<file path="src/rtl/flopary_pkg.sv">
// Shared types, constants and width helpers for the flop-array read scheduler.
package flopary_pkg;

  typedef enum logic [1:0] {
    StIdle,
    StSettle,
    StResp
  } sched_st_t;

  localparam int unsigned SETTLE_MIN = 1;

  // Width of a counter/index able to hold 0..n-1, never narrower than one bit.
  function automatic int unsigned bits_for(input int unsigned n);
    return (n <= 1) ? 1 : $clog2(n);
  endfunction

  // Successor of idx in a ring of n slots.
  function automatic int unsigned ring_next(input int unsigned idx, input int unsigned n);
    return (idx + 1 >= n) ? 0 : idx + 1;
  endfunction

endpackage

</file>
<file path="src/rtl/rr_pick.sv">
// Combinational round-robin selector: first asserted request at or after ptr, wrapping.
module rr_pick #(
  parameter int unsigned NREQ   = 4,
  parameter int unsigned BITREQ = $clog2(NREQ)
) (
  input  logic [NREQ-1:0]   req,
  input  logic [BITREQ-1:0] ptr,
  output logic [NREQ-1:0]   gnt,
  output logic [BITREQ-1:0] idx,
  output logic              any
);

  always_comb begin : p_pick
    int unsigned k;
    logic [BITREQ-1:0] kk;
    gnt = '0;
    idx = '0;
    any = 1'b0;
    for (int unsigned i = 0; i < NREQ; i++) begin
      k  = (32'(ptr) + i) % NREQ;
      kk = BITREQ'(k);
      if (!any && req[kk]) begin
        any     = 1'b1;
        gnt[kk] = 1'b1;
        idx     = kk;
      end
    end
  end

endmodule

</file>
<file path="src/rtl/flopary_rd_sched.sv">
// Round-robin read-port scheduler for the asynchronous flop array: registered mux select,
// programmable settle wait, then a registered response held under valid/ready backpressure.
module flopary_rd_sched
  import flopary_pkg::*;
#(
  parameter int unsigned NREQ   = 4,
  parameter int unsigned DEPTH  = 32,
  parameter int unsigned WIDTH  = 32,
  parameter int unsigned SETTLE = 1,
  parameter int unsigned BITDEP = $clog2(DEPTH),
  parameter int unsigned BITREQ = $clog2(NREQ)
) (
  input  logic                   clk,
  input  logic                   rst,
  input  logic [NREQ-1:0]        req_vld,
  input  logic [NREQ*BITDEP-1:0] req_adr,
  output logic [NREQ-1:0]        req_rdy,
  output logic [BITDEP-1:0]      mux_sel,
  input  logic [WIDTH-1:0]       mux_dout,
  output logic                   rsp_vld,
  input  logic                   rsp_rdy,
  output logic [BITREQ-1:0]      rsp_id,
  output logic                   rsp_err,
  output logic [WIDTH-1:0]       rsp_dat
);

  localparam int unsigned CNTW = bits_for(SETTLE);
  localparam logic [BITDEP:0] ADR_LIM = (BITDEP + 1)'(DEPTH);

  if (SETTLE < SETTLE_MIN) begin : g_bad_settle
    $error("SETTLE must be at least %0d", SETTLE_MIN);
  end
  if (NREQ < 2) begin : g_bad_nreq
    $error("NREQ must be at least 2");
  end

  sched_st_t         state_q, state_d;
  logic [BITREQ-1:0] ptr_q, ptr_d;
  logic [BITDEP-1:0] sel_q, sel_d;
  logic [BITREQ-1:0] id_q, id_d;
  logic              pend_err_q, pend_err_d;
  logic [CNTW-1:0]   cnt_q, cnt_d;
  logic              err_q, err_d;
  logic [WIDTH-1:0]  dat_q, dat_d;

  logic [NREQ-1:0]   pick_gnt;
  logic [BITREQ-1:0] pick_idx;
  logic              pick_any;
  logic              arb_en;
  logic              grant;
  logic [BITDEP-1:0] gnt_adr;
  logic              gnt_err;

  rr_pick #(
    .NREQ  (NREQ),
    .BITREQ(BITREQ)
  ) u_pick (
    .req(req_vld),
    .ptr(ptr_q),
    .gnt(pick_gnt),
    .idx(pick_idx),
    .any(pick_any)
  );

  // Arbitration is open in IDLE and in the RESP handshake cycle (back-to-back grant).
  always_comb begin
    arb_en  = (state_q == StIdle) || ((state_q == StResp) && rsp_rdy);
    grant   = arb_en && pick_any;
    req_rdy = arb_en ? pick_gnt : '0;
    gnt_adr = '0;
    for (int i = 0; i < NREQ; i++) begin
      if (pick_gnt[i]) gnt_adr |= req_adr[i*BITDEP +: BITDEP];
    end
    gnt_err = ({1'b0, gnt_adr} >= ADR_LIM);
  end

  always_comb begin
    state_d    = state_q;
    ptr_d      = ptr_q;
    sel_d      = sel_q;
    id_d       = id_q;
    pend_err_d = pend_err_q;
    cnt_d      = cnt_q;
    err_d      = err_q;
    dat_d      = dat_q;

    unique case (state_q)
      StIdle: ;
      StSettle: begin
        if (cnt_q == '0) begin
          dat_d   = pend_err_q ? '0 : mux_dout;
          err_d   = pend_err_q;
          state_d = StResp;
        end else begin
          cnt_d = cnt_q - 1'b1;
        end
      end
      StResp: begin
        if (rsp_rdy) state_d = StIdle;
      end
      default: state_d = StIdle;
    endcase

    if (grant) begin
      state_d    = StSettle;
      // Out-of-range reads leave the mux tree untouched so it does not glitch for nothing.
      if (!gnt_err) sel_d = gnt_adr;
      id_d       = pick_idx;
      pend_err_d = gnt_err;
      cnt_d      = CNTW'(SETTLE - 1);
      ptr_d      = BITREQ'(ring_next(32'(pick_idx), NREQ));
    end
  end

  always_ff @(posedge clk) begin
    if (rst) begin
      state_q    <= StIdle;
      ptr_q      <= '0;
      sel_q      <= '0;
      id_q       <= '0;
      pend_err_q <= 1'b0;
      cnt_q      <= '0;
      err_q      <= 1'b0;
      dat_q      <= '0;
    end else begin
      state_q    <= state_d;
      ptr_q      <= ptr_d;
      sel_q      <= sel_d;
      id_q       <= id_d;
      pend_err_q <= pend_err_d;
      cnt_q      <= cnt_d;
      err_q      <= err_d;
      dat_q      <= dat_d;
    end
  end

  assign rsp_vld = (state_q == StResp);
  assign rsp_id  = id_q;
  assign rsp_err = err_q;
  assign rsp_dat = dat_q;
  assign mux_sel = sel_q;

endmodule
</file>
<file path="config.mk">
export PLATFORM = asap7
export DESIGN_NAME = flopary_rd_sched
export DESIGN_NICKNAME = d
export VERILOG_FILES = /design/src/rtl/flopary_pkg.sv /design/src/rtl/rr_pick.sv /design/src/rtl/flopary_rd_sched.sv
export SDC_FILE = /design/constraint.sdc
export NUM_CORES = 1
export LEC_CHECK = 0
export BUFFER_PORTS_ARGS = -buffer_cell BUFx4_ASAP7_75t_R
export CORE_UTILIZATION = 35
export CORNER = WC
export DETAILED_ROUTE_END_ITERATION = 16
export PLACE_DENSITY = 0.66
export RECOVER_POWER = 100
export SLEW_MARGIN = 10
export SYNTH_ARGS = -nofsm -noshare
export SYNTH_HDL_FRONTEND = slang
export SYNTH_SLANG_ARGS = --single-unit
</file>
<file path="constraint.sdc">
# times in ps, capacitances in fF
create_clock -name clk -period 295 [get_ports clk]
set_input_delay 29.5 -clock clk [delete_from_list [all_inputs] [get_ports clk]]
set_output_delay 29.5 -clock clk [all_outputs]
set_load 2 [all_outputs]
</file>
==> out/qor.yml, run 1 <==
critical_path:
  required_ps: 266
  criticalPathCategory: "reg2out"
  start_kind: "register"
  cpPeakStageDelay_ps: 105
  critical_path_arrival_ps: 370
  cpMostUsedCell: "BUFx6f"
  crit_path_top_delay_cell: "DFFHQNx1"
  cp-end-kind: "primary output"
  worstPathCellList: "BUFx6f, AO21x1, AOI21x1, OA21x2, AND2x4, BUFx6f"
  critPathMaxFanout: 5
timing:
  hold-worst-slack_ps: 5.53
  finalSetupViolCount: 46
  hold_viol_final: 0
  timing.final.crit_share: 1.36
  slew_viol_final: 0
  fin_ws_ps: -105
  skew_ps: 9.08
  slew_headroom: 0.674
  period_needed_ps: 400
  worstMarginPinSlew_ps: 104
  max_freq_mhz: 2500
  rsz0062_at_grt: "true"
clock_tree:
  htreeDepth: 2
  cts_tree: "built"
  clkLatencyLatePin_ps: 82
  root_buffer: "BUFx2"
  clock_path_buffers: 2
  clkSinkCount: 43
  numCtsBuffers: 5
  clk_pin_slew_ps: 63
grt:
  grt_max_degree: 35
  grt_pass1_wl_um: 1290
  grt_remaining_overflow: 0
  grt_usage: 0.0701
  grt_pass1_vias: 2968
placement:
  post_dp_cell_area_um2: 44.5
  hpwl_um: 582
  gp_congestion: 0.526
  portBuffers: 102
  place_ws_ps: -35.1
logic_synthesis:
  synth-async-reset-ratio: 0
  synth_top_cell_by_area: "DFFHQNx1"
  syn_area_per_cell_um2: 0.118
  yosysMostFrequentCell: "INVx1"
  synthCells: 286
  syn_area_um2: 33.8
  synth-main-ff-cell: "DFFHQNx1"
  ys_seq_area_frac: 0.371
  synthTopCellsByArea: "DFFHQNx1 (37%), OA211x2 (11%), AO21x1 (11%)"
  synth-seq-cells: 43
  synth_common_cells: "INVx1 (61), BUFx2 (47), DFFHQNx1 (43)"
  synth_nets: 345
  ys_types: 30
  synth-warning-count: 1
  netlist.area_leader.share: 0.371
die:
  chipWidth_um: 11.8
  chipHeight_um: 11.8
  die_area_um2: 140
  coreArea_um2: 95.0
  io_pins: 104
  start_util: 0.356
  rows: 36
status:
  violations: "setup timing"
  status: "finished with violations"
drt:
  drtIter0Drc: 70
  viasPerCell: 6.04
  wl_um: 826
  drt-pass1-iter-count: 2
  drc: 0
  drt-wirelength-per-cell_um: 1.65
  vias: 3019
  final_antenna_net_count: 0
final_layout:
  fin_area_um2: 51.9
  synthToLayoutAreaGrowth_pct: 53.4
  antennaDiodeCount: 0
  fill_cells: 515
  layout-drive-gt1-share: 0.591
  fin_nets: 486
  final_core_util: 0.546
power_and_ir_drop:
  finalPower_mw: 0.431
  powerDensity_mw_per_mm2: 8310
  power_leakage_nw: 731
  ir_worst_vdd_v: 0.00262
worst_hold_path:
  min_path_type: "in2reg"
run:
  max-cap-violations: 0
metal layers:
metal / wire (um) / share of wire / vias to the layer above / GRT usage
M1: - / - / 1208 / -
M2: 308 / 0.37 / 1563 / 0.155
M3: 370 / 0.45 / 190 / 0.135
M4: 95 / 0.12 / 58 / 0.0285
M5: 51 / 0.062 / 0 / 0.0247
M6: 0 / 0 / 0 / 0
M7: 0 / 0 / - / 0
path summary, 6_finish.rpt:
kind / startpoint / end / slack [ps] / cells past startpoint
max: ptr_q[0] / req_rdy[0] / -105 / 6
max reg2reg: ptr_q[0] / mux_sel[4] / -83 / 7
min: rsp_rdy / state_q[1] / 6 / 4
min reg2reg: mux_sel[3] / mux_sel[3] / 90 / 1
per-stage QoR:
step           TNS, ps  cells
6_report         -1553    500
5_1_grt          -1893    500
4_1_cts          -1615    493
3_5_place_dp      -303    433
3_3_place_gp      -269    433
2_1_floorplan     -228    286
where the power goes:
group          switching (mW)  leakage (nW)  total [mW]  internal [mW]
Clock                  0.0446          19.8      0.0985         0.0539
Combinational          0.0668           591       0.169          0.102
Sequential            0.00567           120       0.163          0.157
Total                   0.117           731       0.431          0.313
state kept, by name, indices dropped and copies added (netlist names):
signal   cells
ptr_q        2
mux_sel      5
state_q      2
rsp_dat     32
rsp_id       2
layout by cell type (no fill, tap or decap), types with 6 or more instances in the layout:
cell type  count
BUFx3         12
AO21x1        42
AOI21x1        9
BUFx2         59
DFFHQNx1      42
BUFx4         97
AOI221x1       6
INVx1         59
OA211x2       32
BUFx6f        22
cell type report:
type | instances | area [um2] | area share
repair buffers | 188 | 18.9 | 0.365
multi-input cells | 126 | 14.3 | 0.277
flip-flops and latches | 43 | 12.6 | 0.242
inverters | 62 | 2.83 | 0.0545
well taps | 72 | 2.10 | 0.0405
clock buffers | 8 | 1.08 | 0.0208
tie cells | 1 | 0.0437 | 0.000843
repair_timing:
action                                 CTS  global route
pin swaps                               27            16
setup endpoints to repair               14            47
setup buffers                           11             7
gates cloned                             0             4
endpoints found under the hold margin   40             0
hold buffers                            41             0
gates resized for setup                 43            25
cell families after synthesis:
group	count (synthesis)	share of synthesized area
compound gates	106	0.363
buf+inv	116	0.209
flops	43	0.371
other cells	1	0.00129
simple gates	20	0.0561
critical path, delay by kind of cell, from the launching register on:
| family | cells | cell delay, ps |
|---|---|---|
| flops | 1 | 105 |
| compound gates | 3 | 90 |
| buf+inv | 2 | 62 |
| simple gates | 1 | 29 |
Power figures use the tool's default switching activity.
==> inputs of run 2 (changes only) <==
--- a/config.mk
+++ b/config.mk
@@ -9,9 +9,12 @@
 export CORE_UTILIZATION = 35
 export CORNER = WC
 export DETAILED_ROUTE_END_ITERATION = 16
+export HOLD_SLACK_MARGIN = 10.0
 export PLACE_DENSITY = 0.66
 export RECOVER_POWER = 100
 export SLEW_MARGIN = 10
 export SYNTH_ARGS = -nofsm -noshare
 export SYNTH_HDL_FRONTEND = slang
+export SYNTH_HIERARCHICAL = 1
+export SYNTH_MINIMUM_KEEP_SIZE = 0
 export SYNTH_SLANG_ARGS = --single-unit
==> run 2 against run 1 <==
Against the previous run: the flow still finishes with violations (setup timing); utilization fell by 4.0 points; sequential share of layout area rose by 1.8 points; register-to-register slack got worse by 15 ps; setup slack got worse by 15 ps; via count fell by 10%; cell area fell by 6.8%; final cell count fell by 9.4%.
==> out/qor.yml, run 2 <==
drt:
  wl_um: 773
  final_antenna_net_count: 0
  wl_m3_um: 334
  vias: 2707
  drtIter0Drc: 42
  route.m4.wl_um: 90
  viasPerCell: 5.98
  drt-pass1-iter-count: 4
  route.layer.m2.wl_um: 300
  drc: 0
  drt-wirelength-per-cell_um: 1.71
critical_path:
  cpPeakStageDelay_ps: 96
  reg2reg_to: "ptr_q[1]"
  crit_path_top_delay_cell: "DFFHQNx1"
  ff2ff_path_depth: 8
  start_kind: "register"
  r2r_setup_slack_ps: -98
  cp-end-kind: "primary output"
  criticalPathCategory: "reg2out"
  critical_path_arrival_ps: 386
  required_ps: 266
  worstPathCellList: "INVx3, INVx8, AO21x1, AO22x2, AND2x4, AND2x4, BUFx6f"
  cpMostUsedCell: "AND2x4"
  r2r-start: "ptr_q[1]"
  critPathMaxFanout: 6
clock_tree:
  clkLatencyLatePin_ps: 78
  numCtsBuffers: 5
  cts_tree: "built"
  clock_path_buffers: 2
  htreeDepth: 2
  clkSinkCount: 43
  clk_pin_slew_ps: 56
  root_buffer: "BUFx2"
grt:
  grt_max_degree: 22
  grt_pass1_wl_um: 1210
  grt_remaining_overflow: 0
  grt_pass1_vias: 2682
  grt_usage: 0.0661
final_layout:
  layout_common_cells: "BUFx4 (97), INVx1 (44), DFFHQNx1 (42), OA211x2 (39), OR3x1 (33)"
  synthToLayoutAreaGrowth_pct: 41.2
  antennaDiodeCount: 0
  final_common_cell: "BUFx4"
  largest_reg_flops: 32
  layout-drive-gt1-share: 0.585
  fin_area_um2: 48.3
  fin_cells: 453
  fill_cells: 513
  regArea_um2: 12.6
  fin_nets: 439
  multi_input_area_um2: 14.5
die:
  coreArea_um2: 95.5
  start_util: 0.359
  io_pins: 104
  die_area_um2: 141
  chipWidth_um: 11.9
  rows: 36
  chipHeight_um: 11.9
power_and_ir_drop:
  pwr-share-clk: 0.175
  powerDensity_mw_per_mm2: 8410
  p_seq_frac: 0.403
  p_comb_frac: 0.423
  ir_worst_vdd_v: 0.00249
  netSwitchingFraction: 0.287
  netSwitchingPower_mw: 0.117
  power_leakage_nw: 698
  p_int_mw: 0.289
worst_hold_path:
  min_path_type: "in2reg"
  min_from: "rsp_rdy"
  min_to: "state_q[1]"
  hold_depth: 4
logic_synthesis:
  netlist.area_leader.share: 0.366
  synth-async-reset-ratio: 0
  synth-main-ff-cell: "DFFHQNx1"
  yosysMostFrequentCell: "BUFx2"
  syn_area_per_cell_um2: 0.121
  synth-warning-count: 33
  synthCells: 284
  synth_common_cells: "BUFx2 (50), INVx1 (47), DFFHQNx1 (43)"
  synthTopCellsByArea: "DFFHQNx1 (37%), OA211x2 (13%), BUFx2 (11%)"
  ys_seq_area_frac: 0.366
  synth-seq-cells: 43
  synth_nets: 343
  syn_area_um2: 34.2
  synth_top_cell_by_area: "DFFHQNx1"
  ys_types: 28
timing:
  period_needed_ps: 415
  fin_ws_ps: -120
  finalSetupViolCount: 47
  rsz0062_at_grt: "true"
  setup_tns_ps: -2052
  timing.final.crit_share: 1.41
  skew_ps: 6.89
  slew_viol_final: 0
  worstMarginPinSlew_ps: 93.5
  max_freq_mhz: 2410
  hold_viol_final: 0
  slew_headroom: 0.708
placement:
  gp_congestion: 0.529
  post_dp_cell_area_um2: 43.6
  hpwl_um: 576
  portBuffers: 102
  dp_cells: 421
status:
  violations: "setup timing"
  status: "finished with violations"
run:
  max-cap-violations: 0
==> run 2: worst max path at each step <==
| stage | start | end | slack, ps | cells past startpoint |
|---|---|---|---|---|
| floorplan | ptr_q[1] | ptr_q[1] | -110 | 11 |
| global placement | ptr_q[1] | req_rdy[1] | -74 | 6 |
| detailed placement | ptr_q[1] | req_rdy[1] | -78 | 6 |
| CTS | ptr_q[1] | req_rdy[0] | -124 | 7 |
| global route | ptr_q[1] | req_rdy[0] | -136 | 7 |
| finish | ptr_q[1] | req_rdy[0] | -120 | 7 |
==> run 2: layout make-up <==
cell class / count / area share
Multi-Input combinational cell: 130 / 0.300
Sequential cell: 43 / 0.260
Timing Repair Buffer: 150 / 0.333
Tie cell: 1 / 0.000905
Tap cell: 72 / 0.0434
Clock buffer: 8 / 0.0148
Inverter: 49 / 0.0479
==> run 2: routing by layer <==
layer,vias to the layer above,track usage,share of wire
M2,1381,0.146,0.39
M1,1102,-,-
M6,0,0,0
M7,-,0,0
M4,56,0.0327,0.12
M3,168,0.121,0.43
M5,0,0.0261,0.061
==> run 2: what timing repair did <==
| item | 4_1_cts | 5_1_grt |
|---|---|---|
| resized for setup | 43 | 27 |
| pin swaps | 19 | 19 |
| hold buffers | 2 | 0 |
| setup buffers | 15 | 7 |
| hold endpoints to repair | 6 | 0 |
| cloned | 1 | 2 |
| endpoints found under the setup margin | 24 | 46 |
==> run 2: stage by stage <==
step	setup slack, ps	hold WS, ps	util	power (mW)
global route	-136	14.2	0.506	0.420
floorplan	-110	46.6	-	0.282
detailed placement	-78.0	70.3	0.456	0.314
CTS	-124	14.6	0.491	0.399
global placement	-74.4	67.4	0.456	0.313
finish	-120	18.2	0.506	0.407
==> run 2: worst max-delay path, delay by kind of cell (launching register included) <==
family,cells,cell delay [ps]
simple gates,2,57
buf+inv,3,78
compound gates,2,73
flops,1,96
==> run 2: power groups by stage <==
stage / sequential, mW / clock, mW / combinational (mW)
floorplan: 0.169 / 0 / 0.113
global placement: 0.169 / 0 / 0.144
detailed placement: 0.169 / 0 / 0.145
CTS: 0.164 / 0.0727 / 0.163
global route: 0.165 / 0.0762 / 0.180
finish: 0.164 / 0.0710 / 0.172
==> run 2: kinds of logic (layout without fill, tap and decap cells) <==
kind of cell           Yosys count  after routing  synth area share
flip-flops                      43             43             0.366
XOR/XNOR                         1              1           0.00468
buffers and inverters          110            207             0.223
AND/OR/NAND/NOR                 57             57             0.148
other                            1              1           0.00128
AO/OA/AOI/OAI                   72             72             0.258
==> inputs of run 3 (changes only) <==
--- a/config.mk
+++ b/config.mk
@@ -6,6 +6,7 @@
 export NUM_CORES = 1
 export LEC_CHECK = 0
 export BUFFER_PORTS_ARGS = -buffer_cell BUFx4_ASAP7_75t_R
+export CORE_MARGIN = 3
 export CORE_UTILIZATION = 35
 export CORNER = WC
 export DETAILED_ROUTE_END_ITERATION = 16
==> run 3 against run 2 <==
Against the previous run: the run still ends with setup timing unresolved; final cell count grew 0.88%; sequential share of layout area shrank 0.52 points; clock power shrank 12%; setup slack lost 5.5 ps; sequential cell count is the same; sequential power is essentially flat; wire length grew 38%; hold slack lost 2.5 ps; via count grew 3.8%; utilization grew 2.5 points; power shrank 0.19%; cell area grew 2.1%; largest cell class unchanged.
==> out/qor.yml, run 3 (synthesized netlist as in run 2, its figures left out) <==
clock_tree:
  root_buffer: "BUFx2"
  numCtsBuffers: 5
  clock_path_buffers: 2
  clk_pin_slew_ps: 60
  clkSinkCount: 43
  cts_tree: "built"
  htreeDepth: 2
  clkLatencyLatePin_ps: 80
drt:
  drtIter0Drc: 91
  drt-pass1-iter-count: 4
  drc: 0
  viasPerCell: 6.15
  final_antenna_net_count: 0
  drt-wirelength-per-cell_um: 2.34
  vias: 2811
  wl_um: 1070
timing:
  fin_ws_ps: -126
  slew_viol_final: 0
  period_needed_ps: 421
  finalSetupViolCount: 47
  skew_ps: 8.24
  rsz0062_at_grt: "true"
  slew_headroom: 0.712
  worstMarginPinSlew_ps: 92.2
  timing.final.crit_share: 1.43
  hold_viol_final: 0
  max_freq_mhz: 2380
power_and_ir_drop:
  p_comb_frac: 0.442
  pwr-share-clk: 0.154
  finalPower_mw: 0.406
  ir_worst_vdd_v: 0.00239
  p_seq_frac: 0.404
  netSwitchingFraction: 0.299
  power_leakage_nw: 726
  netSwitchingPower_mw: 0.121
  powerDensity_mw_per_mm2: 8230
  p_int_mw: 0.284
die:
  die_area_um2: 253
  rows: 35
  chipWidth_um: 15.9
  start_util: 0.369
  io_pins: 104
  chipHeight_um: 15.9
  coreArea_um2: 92.9
final_layout:
  fin_area_um2: 49.3
  largest_reg_flops: 32
  layout-drive-gt1-share: 0.587
  fin_cells: 457
  final_common_cell: "BUFx4"
  fill_cells: 483
  layout_common_cells: "BUFx4 (97), INVx1 (45), DFFHQNx1 (42), OA211x2 (39), OR3x1 (33)"
  fin_nets: 445
  synthToLayoutAreaGrowth_pct: 44.1
  final_core_util: 0.531
  antennaDiodeCount: 0
grt:
  grt_remaining_overflow: 0
  grt_max_degree: 22
  grt_usage: 0.0471
  grt_pass1_vias: 2659
  grt_pass1_wl_um: 1500
critical_path:
  start_kind: "register"
  critPathMaxFanout: 6
  cpPeakStageDelay_ps: 98
  cpMostUsedCell: "AND2x4"
  worstPathCellList: "INVx3, INVx8, AO21x1, AO22x2, AND2x4, AND2x4, BUFx6f"
  required_ps: 266
  cp-end-kind: "primary output"
  path_buf_inv: 3
  path_delay_family: "flip-flops"
  criticalPathCategory: "reg2out"
  critical_path_arrival_ps: 391
  crit_path_top_delay_cell: "DFFHQNx1"
status:
  violations: "setup timing"
  status: "finished with violations"
worst_hold_path:
  min_path_type: "in2reg"
placement:
  hpwl_um: 807
  gp_congestion: 0.535
  dp_cells: 419
  portBuffers: 102
  post_dp_cell_area_um2: 43.8
run:
  max-cap-violations: 0
-- run 3: area by class of cell --
| type | count | area (um2) | area share |
|---|---|---|---|
| repair buffers | 156 | 17.3 | 0.351 |
| clock buffers | 7 | 0.510 | 0.0103 |
| multi-input cells | 130 | 14.5 | 0.293 |
| tie cells | 1 | 0.0437 | 0.000887 |
| well taps | 70 | 2.04 | 0.0414 |
| flip-flops and latches | 43 | 12.6 | 0.254 |
| clock inverters | 1 | 0.0729 | 0.00148 |
| inverters | 49 | 2.33 | 0.0473 |
-- run 3: worst paths after layout --
check | slack (ps) | depth (start not counted) | to | startpoint
hold reg to reg | 84 | 1 | mux_sel[0] | mux_sel[0]
setup reg to reg | -100 | 8 | ptr_q[1] | ptr_q[1]
hold / removal | 16 | 4 | mux_sel[0] | req_adr[0]
setup / recovery | -126 | 7 | req_rdy[0] | ptr_q[1]
-- run 3: worst min-delay path, delay by kind of cell --
family	cells	cell delay (ps)
AOI/OAI and AO/OA	2	29
buffers and inverters	1	34
and+or+nand+nor	1	35
-- run 3: through the flow --
step	setup TNS [ps]	hold slack [ps]	setup WS, ps
6_report	-1925	15.7	-126
5_1_grt	-2360	11.6	-144
4_1_cts	-1323	12.9	-127
3_5_place_dp	-816	67.3	-76.7
3_3_place_gp	-782	67.1	-71.3
2_1_floorplan	-709	46.6	-110
-- run 3: repair_timing --
| item | 4_1_cts | 5_1_grt |
|---|---|---|
| setup endpoints to repair | 14 | 46 |
| gates cloned | 0 | 10 |
| pin swaps | 26 | 7 |
| setup buffers | 12 | 8 |
| endpoints found under the hold margin | 6 | 0 |
| hold buffers | 2 | 0 |
| gates resized for setup | 34 | 39 |
-- run 3: metal layers --
| layer | vias up | part of all wire | routed length, um | global-route usage |
|---|---|---|---|---|
| M3 | 184 | 0.37 | 400 | 0.0737 |
| M6 | 0 | 0 | 0 | 0 |
| M1 | 1114 | - | - | - |
| M7 | - | 0 | 0 | 0 |
| M4 | 62 | 0.17 | 179 | 0.0430 |
| M2 | 1449 | 0.35 | 369 | 0.0876 |
| M5 | 2 | 0.11 | 118 | 0.0324 |
-- run 3: power by group through the flow --
stage	Sequential, mW	Combinational [mW]	Clock (mW)
final	0.164	0.179	0.0627
after global placement	0.169	0.148	0
after global routing	0.165	0.188	0.0687
after detailed placement	0.169	0.149	0
after CTS	0.164	0.164	0.0643
after floorplan	0.169	0.113	0
